File: config.mk
export PLATFORM = asap7
export DESIGN_NAME = ex_muldiv
export DESIGN_NICKNAME = d
export VERILOG_FILES = /design/src/rtl/muldiv_pkg.sv /design/src/rtl/ex_muldiv_step.sv /design/src/rtl/ex_muldiv.sv
export SDC_FILE = /design/constraint.sdc
export NUM_CORES = 1
export LEC_CHECK = 0
export ABC_AREA = 0
export ABC_CLOCK_PERIOD_IN_PS = 801
export BUFFER_PORTS_ARGS = -buffer_cell BUFx4_ASAP7_75t_R
export CORE_MARGIN = 1
export CORE_UTILIZATION = 25
export CORNER = BC
export CTS_BUF_LIST = BUFx4_ASAP7_75t_R
export CTS_CLUSTER_SIZE = 12
export DETAILED_ROUTE_END_ITERATION = 10
export RECOVER_POWER = 25
export SLEW_MARGIN = 40
export SYNTH_ARGS = -nofsm -noshare
export SYNTH_HDL_FRONTEND = slang
export SYNTH_SLANG_ARGS = --single-unit
File: constraint.sdc
# times in ps, capacitances in fF
create_clock -name clk -period 801 [get_ports clk]
set_input_delay 160.2 -clock clk [delete_from_list [all_inputs] [get_ports clk]]
set_output_delay 160.2 -clock clk [all_outputs]
set_load 10 [all_outputs]
File: src/rtl/muldiv_pkg.sv
`default_nettype none
// ============================================================================
// Module      : muldiv_pkg
// Description : Shared definitions for the EX-stage multiply/divide unit:
//               op encodings, FSM state type and iteration-counter sizing.
// Revision    : 1.0 - initial release
// ============================================================================
package muldiv_pkg;

  localparam logic [1:0] OP_MULT  = 2'b00;
  localparam logic [1:0] OP_MULTU = 2'b01;
  localparam logic [1:0] OP_DIV   = 2'b10;
  localparam logic [1:0] OP_DIVU  = 2'b11;

  typedef enum logic [1:0] {
    IDLE = 2'd0,
    CALC = 2'd1,
    FIX  = 2'd2
  } state_t;

  // Counter must hold the value WIDTH itself, hence WIDTH+1 codes.
  function automatic int cnt_width(input int width);
    return $clog2(width + 1);
  endfunction

  localparam int MULDIV_WIDTH = 32;
  localparam int CNT_W        = cnt_width(MULDIV_WIDTH);

endpackage
`default_nettype wire

File: src/rtl/ex_muldiv_step.sv
`default_nettype none
// ============================================================================
// Module      : ex_muldiv_step
// Description : One iteration of the multiply/divide datapath. The 2*WIDTH
//               accumulator holds {partial product, multiplier} for multiply
//               and {remainder, dividend/quotient} for divide.
// Revision    : 1.0 - initial release
// ============================================================================
module ex_muldiv_step
  import muldiv_pkg::*;
#(
  parameter int WIDTH = 32
) (
  input  logic                 is_div,
  input  logic [2*WIDTH-1:0]   acc,
  input  logic [WIDTH-1:0]     mcand,
  input  logic [WIDTH-1:0]     divisor,
  output logic [2*WIDTH-1:0]   acc_next
);

  logic [WIDTH:0] w_sum;
  logic [WIDTH:0] w_shifted;
  logic [WIDTH:0] w_diff;

  // Shift-add multiply step or restoring subtract-shift divide step.
  always_comb begin
    w_sum     = {1'b0, acc[2*WIDTH-1:WIDTH]} + (acc[0] ? {1'b0, mcand} : '0);
    w_shifted = {acc[2*WIDTH-1:WIDTH], acc[WIDTH-1]};
    w_diff    = w_shifted - {1'b0, divisor};
    acc_next  = {w_sum, acc[WIDTH-1:1]};
    if (is_div) begin
      // Remainder stays below the divisor, so a set top bit means borrow.
      if (!w_diff[WIDTH]) begin
        acc_next = {w_diff[WIDTH-1:0], acc[WIDTH-2:0], 1'b1};
      end else begin
        acc_next = {w_shifted[WIDTH-1:0], acc[WIDTH-2:0], 1'b0};
      end
    end
  end

endmodule
`default_nettype wire

File: src/rtl/ex_muldiv.sv
`default_nettype none
// ============================================================================
// Module      : ex_muldiv
// Description : Iterative MULT/MULTU/DIV/DIVU unit for the EX stage. Works on
//               magnitudes for WIDTH cycles, then sign-corrects and commits
//               HI/LO. Holds stall_req while busy.
//               Optional: MULDIV_DIV0_FLAG_EN adds a sticky div_by_zero flag.
// Revision    : 1.0 - initial release
// ============================================================================
module ex_muldiv
  import muldiv_pkg::*;
#(
  parameter int WIDTH = 32
) (
  input  logic             clk,
  input  logic             rst,
  input  logic             start,
  input  logic [1:0]       op,
  input  logic [WIDTH-1:0] operand_a,
  input  logic [WIDTH-1:0] operand_b,
  input  logic             flush,
  output logic             busy,
  output logic             stall_req,
  output logic             done,
  output logic [WIDTH-1:0] hi,
  output logic [WIDTH-1:0] lo
`ifdef MULDIV_DIV0_FLAG_EN
  ,
  output logic             div_by_zero
`endif
);

  localparam int ITER_W = cnt_width(WIDTH);

  state_t              r_state;
  state_t              w_next;
  logic [ITER_W-1:0]   r_cnt;
  logic [2*WIDTH-1:0]  r_acc;
  logic [2*WIDTH-1:0]  w_acc_next;
  logic [WIDTH-1:0]    r_mag_a;
  logic [WIDTH-1:0]    r_mag_b;
  logic                r_is_div;
  logic                r_neg_lo;
  logic                r_neg_hi;
  logic                r_b_zero;
  logic [WIDTH-1:0]    r_hi;
  logic [WIDTH-1:0]    r_lo;
  logic                r_done;

  logic                w_accept;
  logic                w_is_div;
  logic                w_sa;
  logic                w_sb;
  logic [WIDTH-1:0]    w_mag_a;
  logic [WIDTH-1:0]    w_mag_b;
  logic [2*WIDTH-1:0]  w_prod;
  logic [WIDTH-1:0]    w_quo;
  logic [WIDTH-1:0]    w_rem;
  logic [WIDTH-1:0]    w_hi_res;
  logic [WIDTH-1:0]    w_lo_res;
  logic                w_busy;

  // Operand decode: signs count only for the signed ops (op[0]==0).
  always_comb begin
    w_accept = (r_state == IDLE) && start && !flush;
    w_is_div = (op == OP_DIV) || (op == OP_DIVU);
    w_sa     = operand_a[WIDTH-1] & ~op[0];
    w_sb     = operand_b[WIDTH-1] & ~op[0];
    w_mag_a  = w_sa ? -operand_a : operand_a;
    w_mag_b  = w_sb ? -operand_b : operand_b;
  end

  ex_muldiv_step #(.WIDTH(WIDTH)) u_step (
    .is_div   (r_is_div),
    .acc      (r_acc),
    .mcand    (r_mag_a),
    .divisor  (r_mag_b),
    .acc_next (w_acc_next)
  );

  // Sign correction of the finished magnitudes. For a zero divisor the
  // remainder equals |a| and re-applying a's sign restores operand_a.
  always_comb begin
    w_prod   = r_neg_lo ? -r_acc : r_acc;
    w_quo    = r_neg_lo ? -r_acc[WIDTH-1:0] : r_acc[WIDTH-1:0];
    w_rem    = r_neg_hi ? -r_acc[2*WIDTH-1:WIDTH] : r_acc[2*WIDTH-1:WIDTH];
    w_hi_res = w_prod[2*WIDTH-1:WIDTH];
    w_lo_res = w_prod[WIDTH-1:0];
    if (r_is_div) begin
      w_hi_res = w_rem;
      w_lo_res = r_b_zero ? '1 : w_quo;
    end
  end

  // State register.
  always_ff @(posedge clk or posedge rst) begin
    if (rst) r_state <= IDLE;
    else     r_state <= w_next;
  end

  // Next-state logic; flush beats the FIX commit.
  always_comb begin
    w_next = r_state;
    case (r_state)
      IDLE:    if (w_accept) w_next = CALC;
      CALC:    if (flush) w_next = IDLE;
               else if (r_cnt == ITER_W'(1)) w_next = FIX;
      FIX:     w_next = IDLE;
      default: w_next = IDLE;
    endcase
  end

  // FSM outputs.
  always_comb begin
    w_busy    = (r_state != IDLE);
    busy      = w_busy;
    stall_req = w_busy;
    done      = r_done;
    hi        = r_hi;
    lo        = r_lo;
  end

  // Operand latch, iteration datapath and HI/LO commit.
  always_ff @(posedge clk or posedge rst) begin
    if (rst) begin
      r_cnt    <= '0;
      r_acc    <= '0;
      r_mag_a  <= '0;
      r_mag_b  <= '0;
      r_is_div <= 1'b0;
      r_neg_lo <= 1'b0;
      r_neg_hi <= 1'b0;
      r_b_zero <= 1'b0;
      r_hi     <= '0;
      r_lo     <= '0;
      r_done   <= 1'b0;
    end else begin
      r_done <= 1'b0;
      case (r_state)
        IDLE: if (w_accept) begin
          r_is_div <= w_is_div;
          r_mag_a  <= w_mag_a;
          r_mag_b  <= w_mag_b;
          r_neg_lo <= w_sa ^ w_sb;
          r_neg_hi <= w_sa;
          r_b_zero <= (operand_b == '0);
          r_cnt    <= ITER_W'(WIDTH);
          r_acc    <= w_is_div ? {{WIDTH{1'b0}}, w_mag_a} : {{WIDTH{1'b0}}, w_mag_b};
        end
        CALC: if (!flush) begin
          r_acc <= w_acc_next;
          r_cnt <= r_cnt - ITER_W'(1);
        end
        FIX: if (!flush) begin
          r_hi   <= w_hi_res;
          r_lo   <= w_lo_res;
          r_done <= 1'b1;
        end
        default: ;
      endcase
    end
  end

`ifdef MULDIV_DIV0_FLAG_EN
  logic r_dbz;

  // Sticky divide-by-zero flag, cleared when the next op is accepted.
  always_ff @(posedge clk or posedge rst) begin
    if (rst) begin
      r_dbz <= 1'b0;
    end else if (w_accept) begin
      r_dbz <= 1'b0;
    end else if ((r_state == FIX) && !flush && r_is_div && r_b_zero) begin
      r_dbz <= 1'b1;
    end
  end

  assign div_by_zero = r_dbz;
`endif

endmodule
`default_nettype wire

File: asap7_excerpts/config.mk
# From asap7/config.mk (excerpt)
# The design's config.mk overrides what is set with ?=.
export DONT_USE_CELLS          = *x1p*_ASAP7* *xp*_ASAP7*
export DONT_USE_CELLS          += SDF* ICG*
export MIN_ROUTING_LAYER       ?= M2
export MIN_CLK_ROUTING_LAYER   ?= M4
export MAX_ROUTING_LAYER       ?= M7
File: asap7_excerpts/tech.lef
# From asap7/lef/asap7_tech_1x_201209.lef (excerpt)
LAYER M2
  TYPE ROUTING ;
  DIRECTION HORIZONTAL ;
  WIDTH 0.018 ;
  PITCH 0.045 0.036 ;
END M2
LAYER M3
  TYPE ROUTING ;
  DIRECTION VERTICAL ;
  PITCH 0.036 ;
  WIDTH 0.018 ;
END M3
LAYER M4
  TYPE ROUTING ;
  DIRECTION HORIZONTAL ;
  PITCH 0.048 ;
  WIDTH 0.024 ;
END M4
LAYER M5
  TYPE ROUTING ;
  DIRECTION VERTICAL ;
  PITCH 0.048 ;
  WIDTH 0.024 ;
END M5
LAYER M6
  TYPE ROUTING ;
  DIRECTION HORIZONTAL ;
  PITCH 0.064 ;
  WIDTH 0.032 ;
END M6
LAYER M7
  TYPE ROUTING ;
  DIRECTION VERTICAL ;
  PITCH 0.064 ;
  WIDTH 0.032 ;
  TYPE ROUTING ;
  DIRECTION VERTICAL ;
END M7
# From asap7/lef/asap7sc7p5t_28_R_1x_220121a.lef (excerpt)
SITE asap7sc7p5t
  CLASS CORE ;
  SIZE 0.054 BY 0.270 ;
END asap7sc7p5t
File: asap7_excerpts/setRC.tcl
# From asap7/setRC.tcl (excerpt)
# kohm/um and fF/um, for estimates until the routed wires are extracted.
set_layer_rc -layer M2 -resistance 4.62311E-02 -capacitance 1.84542E-01
set_layer_rc -layer M3 -resistance 3.63251E-02 -capacitance 1.53955E-01
set_layer_rc -layer M4 -resistance 2.03083E-02 -capacitance 1.89434E-01
set_layer_rc -layer M5 -resistance 1.93005E-02 -capacitance 1.71593E-01
set_layer_rc -layer M6 -resistance 1.18619E-02 -capacitance 1.76146E-01
set_layer_rc -layer M7 -resistance 1.25311E-02 -capacitance 1.47030E-01
set_wire_rc -signal -resistance 3.23151E-02 -capacitance 1.73323E-01
set_wire_rc -clock -resistance 5.13971E-02 -capacitance 1.44549E-01
File: asap7_excerpts/cells.lib
/* Parts of the Liberty data used for synthesis and timing (excerpt, values as in the source). It
   holds, for a selection of cell families, the type with the most total area after synthesis of run
   1. Some cells of the worst setup path after synthesis of run 1 are included. Delay tables are
   given for some arcs of that path. Of an arc's conditions, only those that set its delay on the
   path are kept. Further tables are examples, with their first few index points only. All files
   have the units and conditions of the first. Other cells, attributes and tables are omitted. */
/* asap7/lib/NLDM/asap7sc7p5t_AO_RVT_FF_nldm_211120.lib.gz */
library (asap7sc7p5t_AO_RVT_FF_nldm_211120) {
  delay_model : table_lookup;
  capacitive_load_unit (1,ff);
  leakage_power_unit : "1pW";
  time_unit : "1ps";
  voltage_unit : "1V";
  nom_temperature : 0;
  nom_voltage : 0.77;
  operating_conditions (PVT_0P77V_0C) {
    process : 1;
    temperature : 0;
    voltage : 0.77;
  }
  lu_table_template (delay_template_7x7_x1) {
    variable_1 : input_net_transition;
    variable_2 : total_output_net_capacitance;
  }
  cell (AOI211x1_ASAP7_75t_R) {
    area : 0.17496;
    pin (Y) {
      direction : output;
      function : "(!A1 * !B * !C) + (!A2 * !B * !C)";
      max_capacitance : 46.08;
      timing () {
        related_pin : "A1";
        timing_sense : negative_unate;
        timing_type : combinational;
        cell_rise (delay_template_7x7_x1) {
          index_1 ("5, 10, 20, 40, 80, 160, 320");
          index_2 ("0.72, 1.44, 2.88, 5.76, 11.52, 23.04, 46.08");
          values ( \
            "9.62665, 12.3821, 17.8392, 28.7096, 50.4211, 93.8214, 180.618", \
            "10.6774, 13.4455, 18.9114, 29.787, 51.5153, 94.9047, 181.712", \
            "12.228, 15.1985, 20.75, 31.6366, 53.372, 96.795, 183.594", \
            "14.3028, 17.6668, 23.7779, 35.1305, 56.8557, 100.252, 186.946", \
            "16.9546, 21.0431, 28.0426, 40.792, 63.5269, 106.935, 193.62", \
            "20.3041, 25.5303, 34.3317, 49.126, 74.7932, 120.49, 207.18", \
            "24.6188, 31.2193, 42.3934, 60.795, 90.7578, 142.12, 235.147" \
          );
        }
      }
    }
    pin (A1) {
      direction : input;
      capacitance : 0.91577;
      rise_capacitance : 0.9071;
      fall_capacitance : 0.91577;
    }
    pin (A2) {
      direction : input;
      capacitance : 0.997;
      rise_capacitance : 0.981187;
      fall_capacitance : 0.997;
    }
    pin (B) {
      direction : input;
      capacitance : 0.975073;
      rise_capacitance : 0.958762;
      fall_capacitance : 0.975073;
    }
    pin (C) {
      direction : input;
      capacitance : 1.05968;
      rise_capacitance : 1.05968;
      fall_capacitance : 1.05803;
    }
  }
}
/* asap7/lib/NLDM/asap7sc7p5t_OA_RVT_FF_nldm_211120.lib.gz */
library (asap7sc7p5t_OA_RVT_FF_nldm_211120) {
  lu_table_template (delay_template_7x7_x1) {
    variable_1 : input_net_transition;
    variable_2 : total_output_net_capacitance;
  }
  cell (OA33x2_ASAP7_75t_R) {
    area : 0.1458;
    pin (Y) {
      direction : output;
      function : "(A1 * B1) + (A1 * B2) + (A1 * B3) + (A2 * B1) + (A2 * B2) + (A2 * B3) + (A3 * B1) + (A3 * B2) + (A3 * B3)";
      max_capacitance : 92.16;
      timing () {
        related_pin : "A2";
        timing_sense : positive_unate;
        timing_type : combinational;
        when : "(!A1 * !A3 * B1 * !B2 * !B3)";
        cell_rise (delay_template_7x7_x1) {
          index_1 ("5, 10, 20, 40, 80, 160, 320");
          index_2 ("1.44, 2.88, 5.76, 11.52, 23.04, 46.08, 92.16");
          values ( \
            "19.2578, 21.929, 26.4486, 34.5403, 50.0017, 80.5421, 141.453", \
            "20.3062, 22.9803, 27.5027, 35.598, 51.0563, 81.5994, 142.512", \
            "22.2692, 24.9355, 29.4516, 37.5489, 53.0017, 83.546, 144.46", \
            "25.577, 28.2894, 32.8361, 40.9684, 56.4422, 86.9888, 147.902", \
            "30.2777, 32.953, 37.7252, 45.8453, 61.3764, 91.954, 152.882", \
            "36.2084, 39.1609, 43.9374, 52.1985, 67.7538, 98.3552, 159.369", \
            "42.6357, 45.9182, 51.1577, 59.6992, 75.266, 105.867, 167.06" \
          );
        }
      }
    }
    pin (A1) {
      direction : input;
      capacitance : 0.578531;
      rise_capacitance : 0.577624;
      fall_capacitance : 0.578531;
    }
    pin (A2) {
      direction : input;
      capacitance : 0.549407;
      rise_capacitance : 0.548142;
      fall_capacitance : 0.549407;
    }
    pin (A3) {
      direction : input;
      capacitance : 0.613542;
      rise_capacitance : 0.613542;
      fall_capacitance : 0.606359;
    }
    pin (B1) {
      direction : input;
      capacitance : 0.612837;
      rise_capacitance : 0.605274;
      fall_capacitance : 0.612837;
    }
    pin (B2) {
      direction : input;
      capacitance : 0.593412;
      rise_capacitance : 0.585787;
      fall_capacitance : 0.593412;
    }
    pin (B3) {
      direction : input;
      capacitance : 0.648884;
      rise_capacitance : 0.648884;
      fall_capacitance : 0.648572;
    }
  }
}
/* asap7/lib/NLDM/asap7sc7p5t_SIMPLE_RVT_FF_nldm_211120.lib.gz */
library (asap7sc7p5t_SIMPLE_RVT_FF_nldm_250407) {
  lu_table_template (delay_template_7x7) {
    variable_1 : input_net_transition;
    variable_2 : total_output_net_capacitance;
  }
  cell (AND2x2_ASAP7_75t_R) {
    area : 0.08748;
    cell_leakage_power : 91.3895;
    leakage_power () {
      value : 91.3895;
    }
    pin (Y) {
      direction : output;
      function : "(A * B)";
      max_capacitance : 92.16;
    }
    pin (A) {
      direction : input;
      capacitance : 0.565527;
      rise_capacitance : 0.565527;
      fall_capacitance : 0.554236;
    }
    pin (B) {
      direction : input;
      capacitance : 0.577011;
      rise_capacitance : 0.576139;
      fall_capacitance : 0.577011;
    }
  }
  cell (OR2x2_ASAP7_75t_R) {
    area : 0.08748;
    pin (Y) {
      direction : output;
      function : "(A) + (B)";
      max_capacitance : 92.16;
      timing () {
        related_pin : "B";
        timing_sense : positive_unate;
        timing_type : combinational;
        cell_fall (delay_template_7x7) {
          index_1 ("5, 10, 20, 40, 80, 160, 320");
          index_2 ("1.44, 2.88, 5.76, 11.52, 23.04, 46.08, 92.16");
          values ( \
            "16.225, 18.6723, 22.7741, 29.9902, 43.6245, 70.4818, 124.008", \
            "17.7157, 20.1673, 24.2669, 31.485, 45.1278, 71.9987, 125.53", \
            "20.7449, 23.1828, 27.2918, 34.5244, 48.1613, 75.0262, 128.562", \
            "25.3558, 27.8826, 32.067, 39.4018, 53.0628, 79.912, 133.431", \
            "31.7211, 34.3749, 38.662, 46.0449, 59.873, 86.7579, 140.292", \
            "40.5492, 43.4688, 47.965, 55.4839, 69.2089, 96.2105, 149.902", \
            "53.1257, 56.3535, 61.3534, 69.1992, 83.0302, 109.82, 163.451" \
          );
        }
      }
    }
    pin (A) {
      direction : input;
      capacitance : 0.574119;
      rise_capacitance : 0.561511;
      fall_capacitance : 0.574119;
    }
    pin (B) {
      direction : input;
      capacitance : 0.572042;
      rise_capacitance : 0.572042;
      fall_capacitance : 0.571471;
    }
  }
  cell (XNOR2x2_ASAP7_75t_R) {
    area : 0.16038;
    cell_leakage_power : 154.365;
    leakage_power () {
      value : 154.365;
    }
    pin (Y) {
      direction : output;
      function : "(A * B) + (!A * !B)";
      max_capacitance : 92.16;
    }
    pin (A) {
      direction : input;
      capacitance : 1.08224;
      rise_capacitance : 1.07583;
      fall_capacitance : 1.08224;
    }
    pin (B) {
      direction : input;
      capacitance : 1.01434;
      rise_capacitance : 1.01434;
      fall_capacitance : 0.918217;
    }
  }
}
/* asap7/lib/NLDM/asap7sc7p5t_SEQ_RVT_FF_nldm_220123.lib */
library (asap7sc7p5t_SEQ_RVT_FF_nldm_220123) {
  power_lut_template (passive_power_template_7x1) {
    variable_1 : input_transition_time;
  }
  cell (DFFASRHQNx1_ASAP7_75t_R) {
    area : 0.37908;
    leakage_power () {
      value : 190.671;
    }
    pin (QN) {
      direction : output;
      function : "IQN";
      max_capacitance : 46.08;
    }
    pin (CLK) {
      direction : input;
      capacitance : 0.503152;
      rise_capacitance : 0.503152;
      fall_capacitance : 0.502958;
      internal_power () {
        when : "(!D * !RESETN * !SETN * !QN)";
        rise_power (passive_power_template_7x1) {
          index_1 ("5, 10, 20");
          values ( \
            "0.3345, 0.32966, 0.324972" \
          );
        }
      }
    }
    pin (D) {
      direction : input;
      capacitance : 0.623429;
      rise_capacitance : 0.623429;
      fall_capacitance : 0.620511;
    }
    pin (RESETN) {
      direction : input;
      capacitance : 0.802909;
      rise_capacitance : 0.802909;
      fall_capacitance : 0.800303;
    }
    pin (SETN) {
      direction : input;
      capacitance : 1.16446;
      rise_capacitance : 1.16211;
      fall_capacitance : 1.16446;
    }
    ff (IQN,IQNN) {
      clear : "!SETN";
      clocked_on : "CLK";
      next_state : "!D";
      preset : "!RESETN";
    }
  }
}
Word-level counts from Yosys, hierarchy flattened
Cells that the tools add are included.
{ "word_totals": {"ff_bits": 205, "input_bits": 70} }
{ "op_classes": {"addsub": 8, "eq_ne": 8, "mux": 24, "bitwise": 5, "n_reduce_logical": 12} }
{ "ops": {"columns": ["operator", "count"], "rows": [
  ["2-to-1 mux 64 bit", 5],
  ["2-to-1 mux 32 bit", 9],
  ["negation 32 bit", 4],
  ["case mux 64 bit (2 select lines)", 1],
  ["negation 64 bit", 1],
  ["adder 32 x 33 -> 33 bit", 1],
  ["subtractor 33 x 32 -> 33 bit", 1],
  ["zero test 32 bit", 1],
  ["2-to-1 mux 6 bit", 2],
  ["case mux 6 bit (2 select lines)", 1],
  ["equality test 2 bit (second input constant)", 3],
  ["equality test 6 x 1 -> 1 bit (second input constant)", 1],
  ["2-to-1 mux 2 bit", 3],
  ["AND reduction 2 bit", 3],
  ["subtractor 6 x 1 -> 6 bit (second input constant)", 1],
  ["!= test 2 bit (second input constant)", 2],
  ["case mux 2 bit (2 select lines)", 1],
  ["nonzero test 2 bit", 2],
  ["!= test 3 bit (second input constant)", 1],
  ["AND reduction 3 bit", 1],
  ["AND 1 bit", 2],
  ["equality test 2 x 1 -> 1 bit (second input constant)", 1],
  ["logical AND 1 bit", 2],
  ["zero test 2 bit", 1],
  ["5 further kinds", 7]
]} }

Depth between registers and ports, before layout
Gate-level depths: netlist of run 1.
{ "logic_depth": {"depth_word": 6, "depth_mapped": 18, "ltp_nobuf": 12} }

By module
From an unflattened synthesis of run 1, not the netlist that was laid out.
{ "hier_totals": {"hier_cells": 2414, "hier_area_um2": 295.566} }
{ "by_module_without_submodules": {"columns": ["mod", "instances", "cells_each", "area_each_um2"], "rows": [
  ["ex_muldiv", 1, 1397, 190.386],
  ["ex_muldiv_step", 1, 1017, 105.180]
]} }

Least setup slack after synthesis of run 1
No wires, ideal clock.
{ "synth_timing": {"path_type": "register to register", "from": "register r_acc[0]", "to": "register r_acc[63]", "setup_ps": 14.9, "arrival_ps": 457.0, "path_slack_ps": 329.0, "path_stages_with_launch": 19, "path_buffers": 7, "synth_period_minus_slack_ps": 472.0, "cell_sequence": "DFFASRHQNx1 > BUFx2 > BUFx2 > BUFx2 > BUFx2 > BUFx2 > BUFx2 > BUFx2 > OR2x2 > FAx1 > OA21x2 > AO32x1 > OR3x1 > AOI211x1 > OR5x1 > AO21x1 > AOI211x1 > OA33x2 > AO32x1"} }
{ "synth_between": {"elab_chain_cells": 5} }
{ "synth_lines": {"columns": ["element", "line_no", "rtl"], "rows": [
  ["start, declared", "ex_muldiv.sv:38", "logic [2*WIDTH-1:0] r_acc;"],
  ["start signal, assigned", "ex_muldiv.sv:148", "r_acc <= w_is_div ? {{WIDTH{1'b0}}, w_mag_a} : {{WIDTH{1'b0}}, w_mag_b};"],
  ["start signal, assigned", "ex_muldiv.sv:151", "r_acc <= w_acc_next;"],
  ["2-to-1 mux 32 bit", "ex_muldiv_step.sv:27", "w_sum = {1'b0, acc[2*WIDTH-1:WIDTH]} + (acc[0] ? {1'b0, mcand} : '0);"],
  ["adder 32 x 33 -> 33 bit", "ex_muldiv_step.sv:27", null],
  ["2-to-1 mux 64 bit", "ex_muldiv_step.sv:31", "if (is_div) begin"],
  ["2-to-1 mux 64 bit", "ex_muldiv.sv:150", "CALC: if (!flush) begin"],
  ["case mux 64 bit (2 select lines)", "ex_muldiv.sv:139", "case (r_state)"]
]} }
No other way between the ends. The select of a mux whose other input is x is not followed.
A chain may end at the register's enable or synchronous reset.

Worst setup path in the final report of run 1
{ "layout_timing": {"from": "input port operand_b[3]", "to": "register r_acc[31]"} }
{ "layout_between": {"elab_chain_cells": 5} }
{ "layout_lines": {"columns": ["element", "line_no", "rtl"], "rows": [
  ["start, declared", "ex_muldiv.sv:20", "input logic [WIDTH-1:0] operand_b,"],
  ["negation 32 bit", "ex_muldiv.sv:70", "w_mag_b = w_sb ? -operand_b : operand_b;"],
  ["2-to-1 mux 32 bit", "ex_muldiv.sv:70", null],
  ["2-to-1 mux 32 bit", "ex_muldiv.sv:148", null],
  ["2-to-1 mux 64 bit", "ex_muldiv.sv:140", "IDLE: if (w_accept) begin"],
  ["case mux 64 bit (2 select lines)", "ex_muldiv.sv:139", null]
]} }
No other way between the ends. The select of a mux whose other input is x is not followed.

Use of the excerpt's cells after synthesis of run 1
{ "synth_cell_usage": {"columns": ["cell", "count", "area_um2"], "rows": [
  ["DFFASRHQNx1", 205, 77.711],
  ["XNOR2x2", 217, 34.802],
  ["AND2x2", 187, 16.359],
  ["OR2x2", 68, 5.949],
  ["AOI211x1", 10, 1.750],
  ["OA33x2", 2, 0.292],
  ["other types (36)", 1516, 148.045],
  ["total", 2205, 284.908]
]} }

Cell delays on the worst setup path before layout of run 1
No wires, ideal clock.
{ "synth_path_start": {"path_type": "register to register", "launch_clock_arrival_ps": 0.0} }
{ "synth_path_arcs": {"columns": ["cell", "pins", "edge_in_out", "in_slew_ps", "fanout", "output_load_fF", "arc_delay_ps", "t_out_ps"], "rows": [
  ["DFFASRHQNx1", "CLK->QN", "rise->fall", 0.0, 2, 1.14, 37.3, 37.3],
  ["BUFx2", "A->Y", "fall->fall", 17.1, 10, 7.03, 24.8, 62.1],
  ["BUFx2", "A->Y", "fall->fall", 20.4, 10, 9.52, 28.8, 90.9],
  ["BUFx2", "A->Y", "fall->fall", 26.5, 10, 8.17, 28.7, 119.5],
  ["BUFx2", "A->Y", "fall->fall", 23.4, 10, 6.46, 25.9, 145.4],
  ["BUFx2", "A->Y", "fall->fall", 19.2, 10, 6.59, 24.9, 170.3],
  ["BUFx2", "A->Y", "fall->fall", 19.4, 10, 7.83, 26.5, 196.8],
  ["BUFx2", "A->Y", "fall->fall", 22.4, 10, 9.41, 29.1, 225.9],
  ["OR2x2", "B->Y", "fall->fall", 26.2, 1, 1.65, 22.5, 248.5],
  ["FAx1", "CI->CON", "fall->rise", 9.0, 4, 2.81, 25.8, 274.2],
  ["OA21x2", "A2->Y", "rise->rise", 48.3, 1, 0.44, 22.3, 296.5],
  ["AO32x1", "B2->Y", "rise->rise", 6.9, 2, 1.17, 18.8, 315.3],
  ["OR3x1", "B->Y", "rise->rise", 12.6, 2, 1.53, 14.8, 330.1],
  ["AOI211x1", "A1->Y", "rise->fall", 11.7, 3, 2.08, 18.1, 348.2],
  ["OR5x1", "C->Y", "fall->fall", 28.5, 2, 1.21, 36.0, 384.2],
  ["AO21x1", "A2->Y", "fall->fall", 14.2, 4, 4.07, 24.8, 409.0],
  ["AOI211x1", "A1->Y", "fall->rise", 22.9, 1, 0.55, 11.8, 420.8],
  ["OA33x2", "A2->Y", "rise->rise", 14.1, 1, 0.55, 19.5, 440.3],
  ["AO32x1", "A1->Y", "rise->rise", 7.0, 1, 0.62, 16.8, 457.0]
]} }
{ "synth_capture": {"arrival_ps": 457.0, "t_required_ps": 786.1, "path_slack_ps": 329.0} }

==> results of run 1 <==
## final timing paths
check	end	slack, ps	start
max in group asynchronous	r_acc[57]	473	rst
worst max-delay path	r_acc[31]	343	operand_b[3]
worst min-delay path	lo[20]	38	lo[20]
worst min register to register	lo[20]	38	lo[20]
worst max register to register	r_acc[56]	366	r_acc[0]
min in group asynchronous	r_neg_lo	121	rst
## cell usage in the layout, fill, tap and decap left out, types with 68 or more instances in the layout
| cell | instances |
|---|---|
| AND2x2 | 187 |
| AND3x1 | 77 |
| AO21x1 | 184 |
| BUFx4 | 197 |
| DFFASRHQNx1 | 205 |
| INVx1 | 169 |
| NAND2x1 | 146 |
| NOR2x1 | 71 |
| OA211x2 | 73 |
| OA21x2 | 155 |
| OR2x2 | 68 |
| OR3x1 | 68 |
| TIEHIx1 | 205 |
| XNOR2x2 | 217 |
## report_power, final
part	internal [mW]	switching, mW	leakage (nW)
Combinational	1.16	1.02	172
Sequential	0.516	0.276	24.1
Clock	0.182	0.159	4.94
## per-stage QoR
stage               util [%]  instances  setup WS [ps]
finish                  27.9       2786            343
global route            27.9       2786            347
CTS                     27.8       2780            355
detailed placement      27.2       2712            277
global placement        27.2       2712            279
floorplan                  -       2409            253
## worst max-delay path: cells and delay by family
| kind | cells | cell delay, ps |
|---|---|---|
| AO/OA/AOI/OAI | 3 | 51 |
| buffers and inverters | 2 | 25 |
| AND/OR/NAND/NOR | 6 | 271 |
## final cells by class
cell class	instances	area [um^2]	area share, %
clock buffers	61	6.23	1.98
tie cells	205	8.97	2.85
inverters	170	7.45	2.37
flip-flops and latches	205	77.7	24.7
clock inverters	7	0.467	0.148
repair buffers	154	16.5	5.24
well taps	311	9.07	2.88
multi-input cells	1673	188	59.8
## layer usage
layer / up-vias / wire length, um / GRT usage (%)
M4: 168 / 969 / 1.98
M6: 2 / 0 / 0
M2: 12900 / 3340 / 19.2
M1: 7990 / - / -
M7: - / 6 / 0.0522
M3: 1521 / 3870 / 14.6
M5: 2 / 196 / 1.40
## state kept, by name, indices dropped and copies added (netlist names)
name	count
r_b_zero	1
r_mag_b	32
hi	32
r_state	2
r_mag_a	32
r_acc	64
r_neg_lo	1
lo	32
r_cnt	6
done	1
r_is_div	1
r_neg_hi	1
## cell families (layout without fill, tap and decap cells)
| group | after synthesis | in the layout | synth area share (%) |
|---|---|---|---|
| AND/OR/NAND/NOR | 716 | 716 | 22.8 |
| AO/OA/AOI/OAI | 658 | 658 | 26.7 |
| buffers and inverters | 326 | 392 | 6.61 |
| XOR/XNOR | 263 | 263 | 14.8 |
| flip-flops | 205 | 205 | 27.3 |
| adder cells (fa/ha/maj) | 36 | 36 | 1.71 |
| other | 1 | 205 | 0.0154 |
==> flow_metrics.env, run 1 <==
export IMPL_routed_via_density=8.11
export IMPL_drive_above_1_share_pct=42.7
export IMPL_hpwl_mm=6.39
export IMPL_slowest_stage="OR5x1"
export IMPL_setup_viol=0
export IMPL_tightest_slew_ps=292
export IMPL_cts_setup_buffers=0
export IMPL_drtIter0Drc=523
export IMPL_cts_hold_buf=0
export IMPL_synth_area_leaders="DFFASRHQNx1 27%, XNOR2x2 12%, AND2x2 5.7%, AO21x1 5.6%, OA21x2 5.6%"
export IMPL_initial_core_util_pct=25.3
export IMPL_coreArea_um2=1130
export IMPL_synth_top_area_share_pct=27.3
export IMPL_grt_max_degree=88
export IMPL_leakage_nw=201
export IMPL_final_antenna_net_count=0
export IMPL_routed_via_count=22600
export IMPL_io_buffers=136
export IMPL_antenna_cells=0
export IMPL_critPathLaunchType="input pin"
export IMPL_syn_area_um2=285
export IMPL_cts_sinks=205
export IMPL_report_final_slew_viol_count=0
export IMPL_cts_buffers=39
export IMPL_synth_distinct_cells=42
export IMPL_syn_to_final_growth_pct=10.5
export IMPL_yosysMostFrequentCell="XNOR2x2"
export IMPL_max_freq_mhz=2180
export IMPL_final_hold_violation_count=0
export IMPL_root_buffer="BUFx4"
export IMPL_rsz0062_at_grt="false"
export IMPL_dpl_cell_area_um2=307
export IMPL_synth_common_cells="217 x XNOR2x2, 205 x DFFASRHQNx1, 187 x AND2x2, 184 x AO21x1, 170 x INVx1"
export IMPL_io_pins=137
export IMPL_cp_common_cell="OR5x1"
export IMPL_maxCapViolCount=0
export IMPL_p_per_area_nw_per_um2=10500
export IMPL_fin_area_um2=315
export IMPL_criticalPathCategory="in2reg"
export IMPL_whs_ps=38.5
export IMPL_worstPathCellList="BUFx4 > OR5x1 > OR5x1 > OR5x1 > OR5x1 > OR4x1 > OR4x1 > INVx1 > OA21x2 > AO221x1 > OA22x2"
export IMPL_yosysWarnings=1
export IMPL_cts_tree="built"
export IMPL_die_area_um2=1280
export IMPL_n_fill_cell=5145
export IMPL_yosysSeqAreaShare_pct=27.3
export IMPL_die_width_um=35.8
export IMPL_min_path_type="reg2reg"
export IMPL_tns_ps=0
export IMPL_crit_arrival_ps=517
export IMPL_ctsHtreeMaxLevel=2
export IMPL_gp_congestion=0.612
export IMPL_drc=0
export IMPL_outcome="completed"
export IMPL_fin_crit_ps=458
export IMPL_num_nets_final=2520
export IMPL_clk_latency_ps=76
export IMPL_syn_avg_cell_area_um2=0.129
export IMPL_routed_wl_mm=8.39
export IMPL_clock_skew_ps=7.35
export IMPL_ctsResizeCount=0
export IMPL_worstHoldPathCells=1
export IMPL_period_share_pct=57.2
export IMPL_grt_pass1_wl_mm=12.0
export IMPL_r2r_cells=12
export IMPL_crit_path_end_kind="register"
export IMPL_async_reset_ff_share_pct=100
export IMPL_p_total_mw=3.31
export IMPL_path_clk_slew_ps=13
export IMPL_track_usage_pct=7.64
export IMPL_wl_per_cell_um=3.01
export IMPL_synth_ff_type="DFFASRHQNx1"
export IMPL_relSlewSlack_pct=8.61
export IMPL_crit_fanout=8
export IMPL_rows=124
export IMPL_cpPeakStageDelay_ps=56
export IMPL_cp_required_ps=860
export IMPL_dieHeight_um=35.8
export IMPL_first_pass_iters=4
export IMPL_yosys_area_top_type="DFFASRHQNx1"
export IMPL_syn_inst=2205
export IMPL_clock_path_buffers=3
export IMPL_synth_seq_cells=205
export IMPL_grt_pass1_vias=19000
export IMPL_grt_overflow=0
export IMPL_peakVddDrop_mv=2.28
No activity file was read; power rests on OpenSTA's default activity.
==> run 2: changes to the inputs <==
--- a/config.mk
+++ b/config.mk
@@ -6,7 +6,7 @@
 export NUM_CORES = 1
 export LEC_CHECK = 0
 export ABC_AREA = 0
-export ABC_CLOCK_PERIOD_IN_PS = 801
+export ABC_CLOCK_PERIOD_IN_PS = 440
 export BUFFER_PORTS_ARGS = -buffer_cell BUFx4_ASAP7_75t_R
 export CORE_MARGIN = 1
 export CORE_UTILIZATION = 25
==> constraint.sdc (replaced) <==
# times in ps, capacitances in fF
create_clock -name clk -period 440 [get_ports clk]
set_input_delay 88 -clock clk [delete_from_list [all_inputs] [get_ports clk]]
set_output_delay 88 -clock clk [all_outputs]
set_load 10 [all_outputs]
==> flow_metrics.env, run 2 (same netlist as run 1, synthesis figures left out) <==
export IMPL_outcome="completed"
export IMPL_leakage_nw=205
export IMPL_fin_util_pct=28.2
export IMPL_final_common_cell="XNOR2x2"
export IMPL_track_usage_pct=7.85
export IMPL_root_buffer="BUFx4"
export IMPL_cts_buffers=39
export IMPL_rsz0062_at_grt="false"
export IMPL_tns_ps=0
export IMPL_final_hold_violation_count=0
export IMPL_io_buffers=136
export IMPL_crit_buf_inv=2
export IMPL_grt_overflow=0
export IMPL_dpl_cell_area_um2=312
export IMPL_routed_wl_m4_um=980
export IMPL_drt_m2_wl_mm=3.43
export IMPL_drtIter0Drc=587
export IMPL_drive_above_1_share_pct=43.9
export IMPL_first_pass_iters=4
export IMPL_tightest_slew_ps=196
export IMPL_cts_tree="built"
export IMPL_routed_wl_mm=8.61
export IMPL_gp_congestion=0.607
export IMPL_hpwl_mm=6.64
export IMPL_final_antenna_net_count=0
export IMPL_p_per_area_nw_per_um2=19200
export IMPL_r2r_start="r_acc[0]"
export IMPL_cp_required_ps=508
export IMPL_stdcell_count=2839
export IMPL_grt_pass1_wl_mm=12.3
export IMPL_criticalPathCategory="reg2reg"
export IMPL_wl_m3_mm=4.00
export IMPL_cts_setup_buffers=0
export IMPL_setup_viol=0
export IMPL_fin_crit_ps=409
export IMPL_num_nets_final=2575
export IMPL_io_pins=137
export IMPL_r2r_slack_ps=31
export IMPL_placed_cells=2770
export IMPL_n_fill_cell=5205
export IMPL_coreArea_um2=1130
export IMPL_critPathLaunchType="register"
export IMPL_cp_top_family="compound AO/OA/AOI/OAI gates"
export IMPL_worstPathCellList="BUFx6f > BUFx3 > NOR2x1 > XNOR2x2 > AO32x1 > AND4x1 > AO221x1 > AO21x1 > AO21x1 > OR4x1 > OA211x2 > AO32x1"
export IMPL_routed_via_count=22800
export IMPL_peakVddDrop_mv=4.18
export IMPL_antenna_cells=0
export IMPL_min_path_type="in2async"
export IMPL_crit_arrival_ps=476
export IMPL_cpPeakStageDelay_ps=59
export IMPL_whs_ps=16.3
export IMPL_fin_area_um2=319
export IMPL_clock_path_buffers=3
export IMPL_crit_path_end_kind="register"
export IMPL_largest_register_ffs=64
export IMPL_r2r_cells=12
export IMPL_wl_per_cell_um=3.03
export IMPL_worst_slack_ps=31.2
export IMPL_max_freq_mhz=2450
export IMPL_layout_common_cells="217 x XNOR2x2, 205 x DFFASRHQNx1, 205 x TIEHIx1"
export IMPL_clock_skew_ps=8.33
export IMPL_drc=0
export IMPL_clk_latency_ps=76
export IMPL_die_width_um=35.8
export IMPL_cts_sinks=205
export IMPL_report_final_slew_viol_count=0
export IMPL_rows=124
export IMPL_period_share_pct=92.9
export IMPL_maxCapViolCount=0
export IMPL_r2r_end="r_acc[56]"
export IMPL_crit_fanout=35
export IMPL_relSlewSlack_pct=38.7
export IMPL_grt_max_degree=87
export IMPL_ctsResizeCount=0
export IMPL_initial_core_util_pct=25.3
export IMPL_grt_pass1_vias=19300
export IMPL_p_total_mw=6.10
export IMPL_dieHeight_um=35.8
export IMPL_top_register="r_acc"
export IMPL_routed_via_density=8.04
export IMPL_ctsHtreeMaxLevel=2
export IMPL_slowest_stage="DFFASRHQNx1"
export IMPL_syn_to_final_growth_pct=11.9
export IMPL_path_clk_slew_ps=14
export IMPL_die_area_um2=1280
export IMPL_cts_hold_buf=0
export IMPL_dp_slack_ps=10.0
==> run 2: cell types whose count changed in the layout (fill, tap and decap cells not counted), sizes merged <==
cell	previous run	this run
INV	177	178
BUF	215	267
==> run 2: worst max-delay path by stage <==
stage	startpoint	to	slack [ps]	cells past startpoint
after floorplan	r_acc[0]	r_acc[63]	2	18
after global placement	operand_b[3]	r_acc[31]	13	11
after detailed placement	operand_b[3]	r_acc[31]	10	11
after CTS	r_acc[0]	r_acc[56]	55	12
after global routing	r_acc[0]	r_acc[56]	40	12
final	r_acc[0]	r_acc[56]	31	12
==> run 2: power by group <==
part,switching (mW),internal (mW),total (mW),leakage [nW]
clock network,0.289,0.317,0.607,4.76
logic,2.01,2.17,4.18,176
registers,0.382,0.937,1.32,24.1
total,2.68,3.43,6.10,205
==> run 2: area by class of cell <==
type / count / area [um^2] / area share [%]
clock buffers: 58 / 5.92 / 1.86
repair buffers: 209 / 20.7 / 6.48
tie cells: 205 / 8.97 / 2.81
flip-flops and latches: 205 / 77.7 / 24.4
inverters: 170 / 7.45 / 2.34
clock inverters: 8 / 0.539 / 0.169
multi-input cells: 1673 / 188 / 59.1
well taps: 311 / 9.07 / 2.85
==> run 2: routing by layer <==
layer | vias up | share of wire, % | global-route usage [%]
M7 | - | 0 | 0
M5 | 0 | 2.2 | 1.31
M4 | 155 | 11 | 2.33
M6 | 0 | 0 | 0
M3 | 1539 | 47 | 15.2
M2 | 13000 | 40 | 19.5
M1 | 8097 | - | -
==> run 2: worst register-to-register path, stage delays in order, from the launching register on <==
cell	delay [ps]
DFFASRHQNx1	59
BUFx6f	26
BUFx3	66
NOR2x1	21
XNOR2x2	29
AO32x1	27
AND4x1	15
AO221x1	21
AO21x1	30
AO21x1	31
OR4x1	26
OA211x2	26
AO32x1	23
==> run 3: changes to the inputs <==
--- a/config.mk
+++ b/config.mk
@@ -14,6 +14,7 @@
 export CTS_BUF_LIST = BUFx4_ASAP7_75t_R
 export CTS_CLUSTER_SIZE = 12
 export DETAILED_ROUTE_END_ITERATION = 10
+export PLACE_DENSITY_LB_ADDON = 0.1
 export RECOVER_POWER = 25
 export SLEW_MARGIN = 40
 export SYNTH_ARGS = -nofsm -noshare
==> flow_metrics.env, run 3 (same netlist as run 1, synthesis figures left out) <==
export IMPL_peakVddDrop_mv=3.07
export IMPL_crit_arrival_ps=454
export IMPL_r2r_start="r_acc[0]"
export IMPL_rows=124
export IMPL_crit_fanout=25
export IMPL_crit_path_end_kind="register"
export IMPL_routed_wl_mm=9.98
export IMPL_period_share_pct=87.6
export IMPL_cts_hold_buf=0
export IMPL_root_buffer="BUFx4"
export IMPL_routed_via_density=8.10
export IMPL_routed_via_count=23200
export IMPL_ctsHtreeMaxLevel=2
export IMPL_min_path_type="in2async"
export IMPL_cts_buffers=42
export IMPL_grt_overflow=0
export IMPL_wl_m3_mm=4.76
export IMPL_drt_m2_wl_mm=4.42
export IMPL_cts_setup_buffers=0
export IMPL_whs_ps=22.8
export IMPL_wl_per_cell_um=3.49
export IMPL_clock_path_buffers=3
export IMPL_drtIter0Drc=455
export IMPL_final_antenna_net_count=0
export IMPL_grt_max_degree=74
export IMPL_drc=0
export IMPL_ctsResizeCount=0
export IMPL_startpoint="r_acc[0]"
export IMPL_gp_congestion=0.584
export IMPL_cts_tree="built"
export IMPL_final_common_cell="XNOR2x2"
export IMPL_num_nets_final=2595
export IMPL_cts_sinks=205
export IMPL_maxCapViolCount=0
export IMPL_syn_to_final_growth_pct=12.6
export IMPL_tightest_slew_ps=176
export IMPL_cp_required_ps=509
export IMPL_clk_latency_ps=76
export IMPL_worst_slack_ps=54.8
export IMPL_layout_common_cells="217 x XNOR2x2, 205 x DFFASRHQNx1, 205 x TIEHIx1"
export IMPL_drive_above_1_share_pct=44.5
export IMPL_io_buffers=136
export IMPL_r2r_slack_ps=55
export IMPL_io_pins=137
export IMPL_clock_skew_ps=6.71
export IMPL_grt_pass1_wl_mm=13.9
export IMPL_top_register="r_acc"
export IMPL_placed_cells=2790
export IMPL_report_final_slew_viol_count=0
export IMPL_max_freq_mhz=2600
export IMPL_routed_wl_m4_um=591
export IMPL_tns_ps=0
export IMPL_stdcell_count=2863
export IMPL_die_width_um=35.8
export IMPL_die_area_um2=1280
export IMPL_highest_layer="M5"
export IMPL_leakage_nw=207
export IMPL_rsz0062_at_grt="false"
export IMPL_largest_register_ffs=64
export IMPL_grt_pass1_vias=20200
export IMPL_hpwl_mm=7.79
export IMPL_relSlewSlack_pct=44.9
export IMPL_setup_viol=0
export IMPL_fin_crit_ps=385
export IMPL_n_fill_cell=5263
export IMPL_first_pass_iters=4
export IMPL_dieHeight_um=35.8
export IMPL_coreArea_um2=1130
export IMPL_final_hold_violation_count=0
export IMPL_fin_util_pct=28.4
export IMPL_criticalPathCategory="reg2reg"
export IMPL_critPathLaunchType="register"
export IMPL_track_usage_pct=9.13
export IMPL_initial_core_util_pct=25.3
export IMPL_dp_slack_ps=25.6
export IMPL_antenna_cells=0
export IMPL_outcome="completed"
export IMPL_path_clk_slew_ps=14
export IMPL_p_per_area_nw_per_um2=19400
run 3: changes by cell type in the layout (fill, tap and decap cells not counted), sizes merged:
cell	delta
INV	+8
BUF	+16
run 3: metal layers:
| layer | up-vias | track usage [%] |
|---|---|---|
| M7 | - | 0 |
| M6 | 0 | 0 |
| M5 | 0 | 1.51 |
| M4 | 158 | 1.77 |
| M3 | 1093 | 18.3 |
| M2 | 13800 | 22.8 |
| M1 | 8142 | - |
run 3: worst paths after layout:
| kind | to | cells after the start |
|---|---|---|
| min in group clk | r_mag_a[0] | 2 |
| max | r_acc[56] | 12 |
| min | r_acc[24] | 2 |
| max in group asynchronous | r_mag_b[4] | 5 |
| max reg2reg | r_acc[56] | 12 |
| min reg2reg | lo[7] | 1 |
run 3: power by group:
part | leakage, nW | switching, mW | internal (mW)
Combinational | 178 | 2.07 | 2.20
Clock | 4.88 | 0.313 | 0.316
Sequential | 24.1 | 0.384 | 0.937
run 3: layout make-up:
| type | count | area (um^2) | area share, % |
|---|---|---|---|
| Timing Repair Buffer | 226 | 22.3 | 6.97 |
| Tie cell | 205 | 8.97 | 2.80 |
| Clock buffer | 57 | 5.82 | 1.81 |
| Tap cell | 311 | 9.07 | 2.83 |
| Multi-Input combinational cell | 1673 | 188 | 58.7 |
| Clock inverter | 16 | 0.948 | 0.296 |
| Inverter | 170 | 7.45 | 2.32 |
| Sequential cell | 205 | 77.7 | 24.2 |
run 3: per-stage QoR:
step / instance area [um^2] / total power, mW
floorplan: 294 / 4.73
finish: 321 / 6.22
global route: 321 / 6.44
CTS: 321 / 6.23
detailed placement: 315 / 5.59
global placement: 314 / 5.59
run 3: worst max-delay path: stages (launching register included):
cell and delay (ps):
DFFASRHQNx1 62, BUFx3 34, BUFx3 33, NOR2x1 10, XNOR2x2 30, AO32x1 26
AND2x2 17, AND3x1 11, AO21x1 29, AO21x1 28, OR4x1 26, OA211x2 26
AO32x1 23
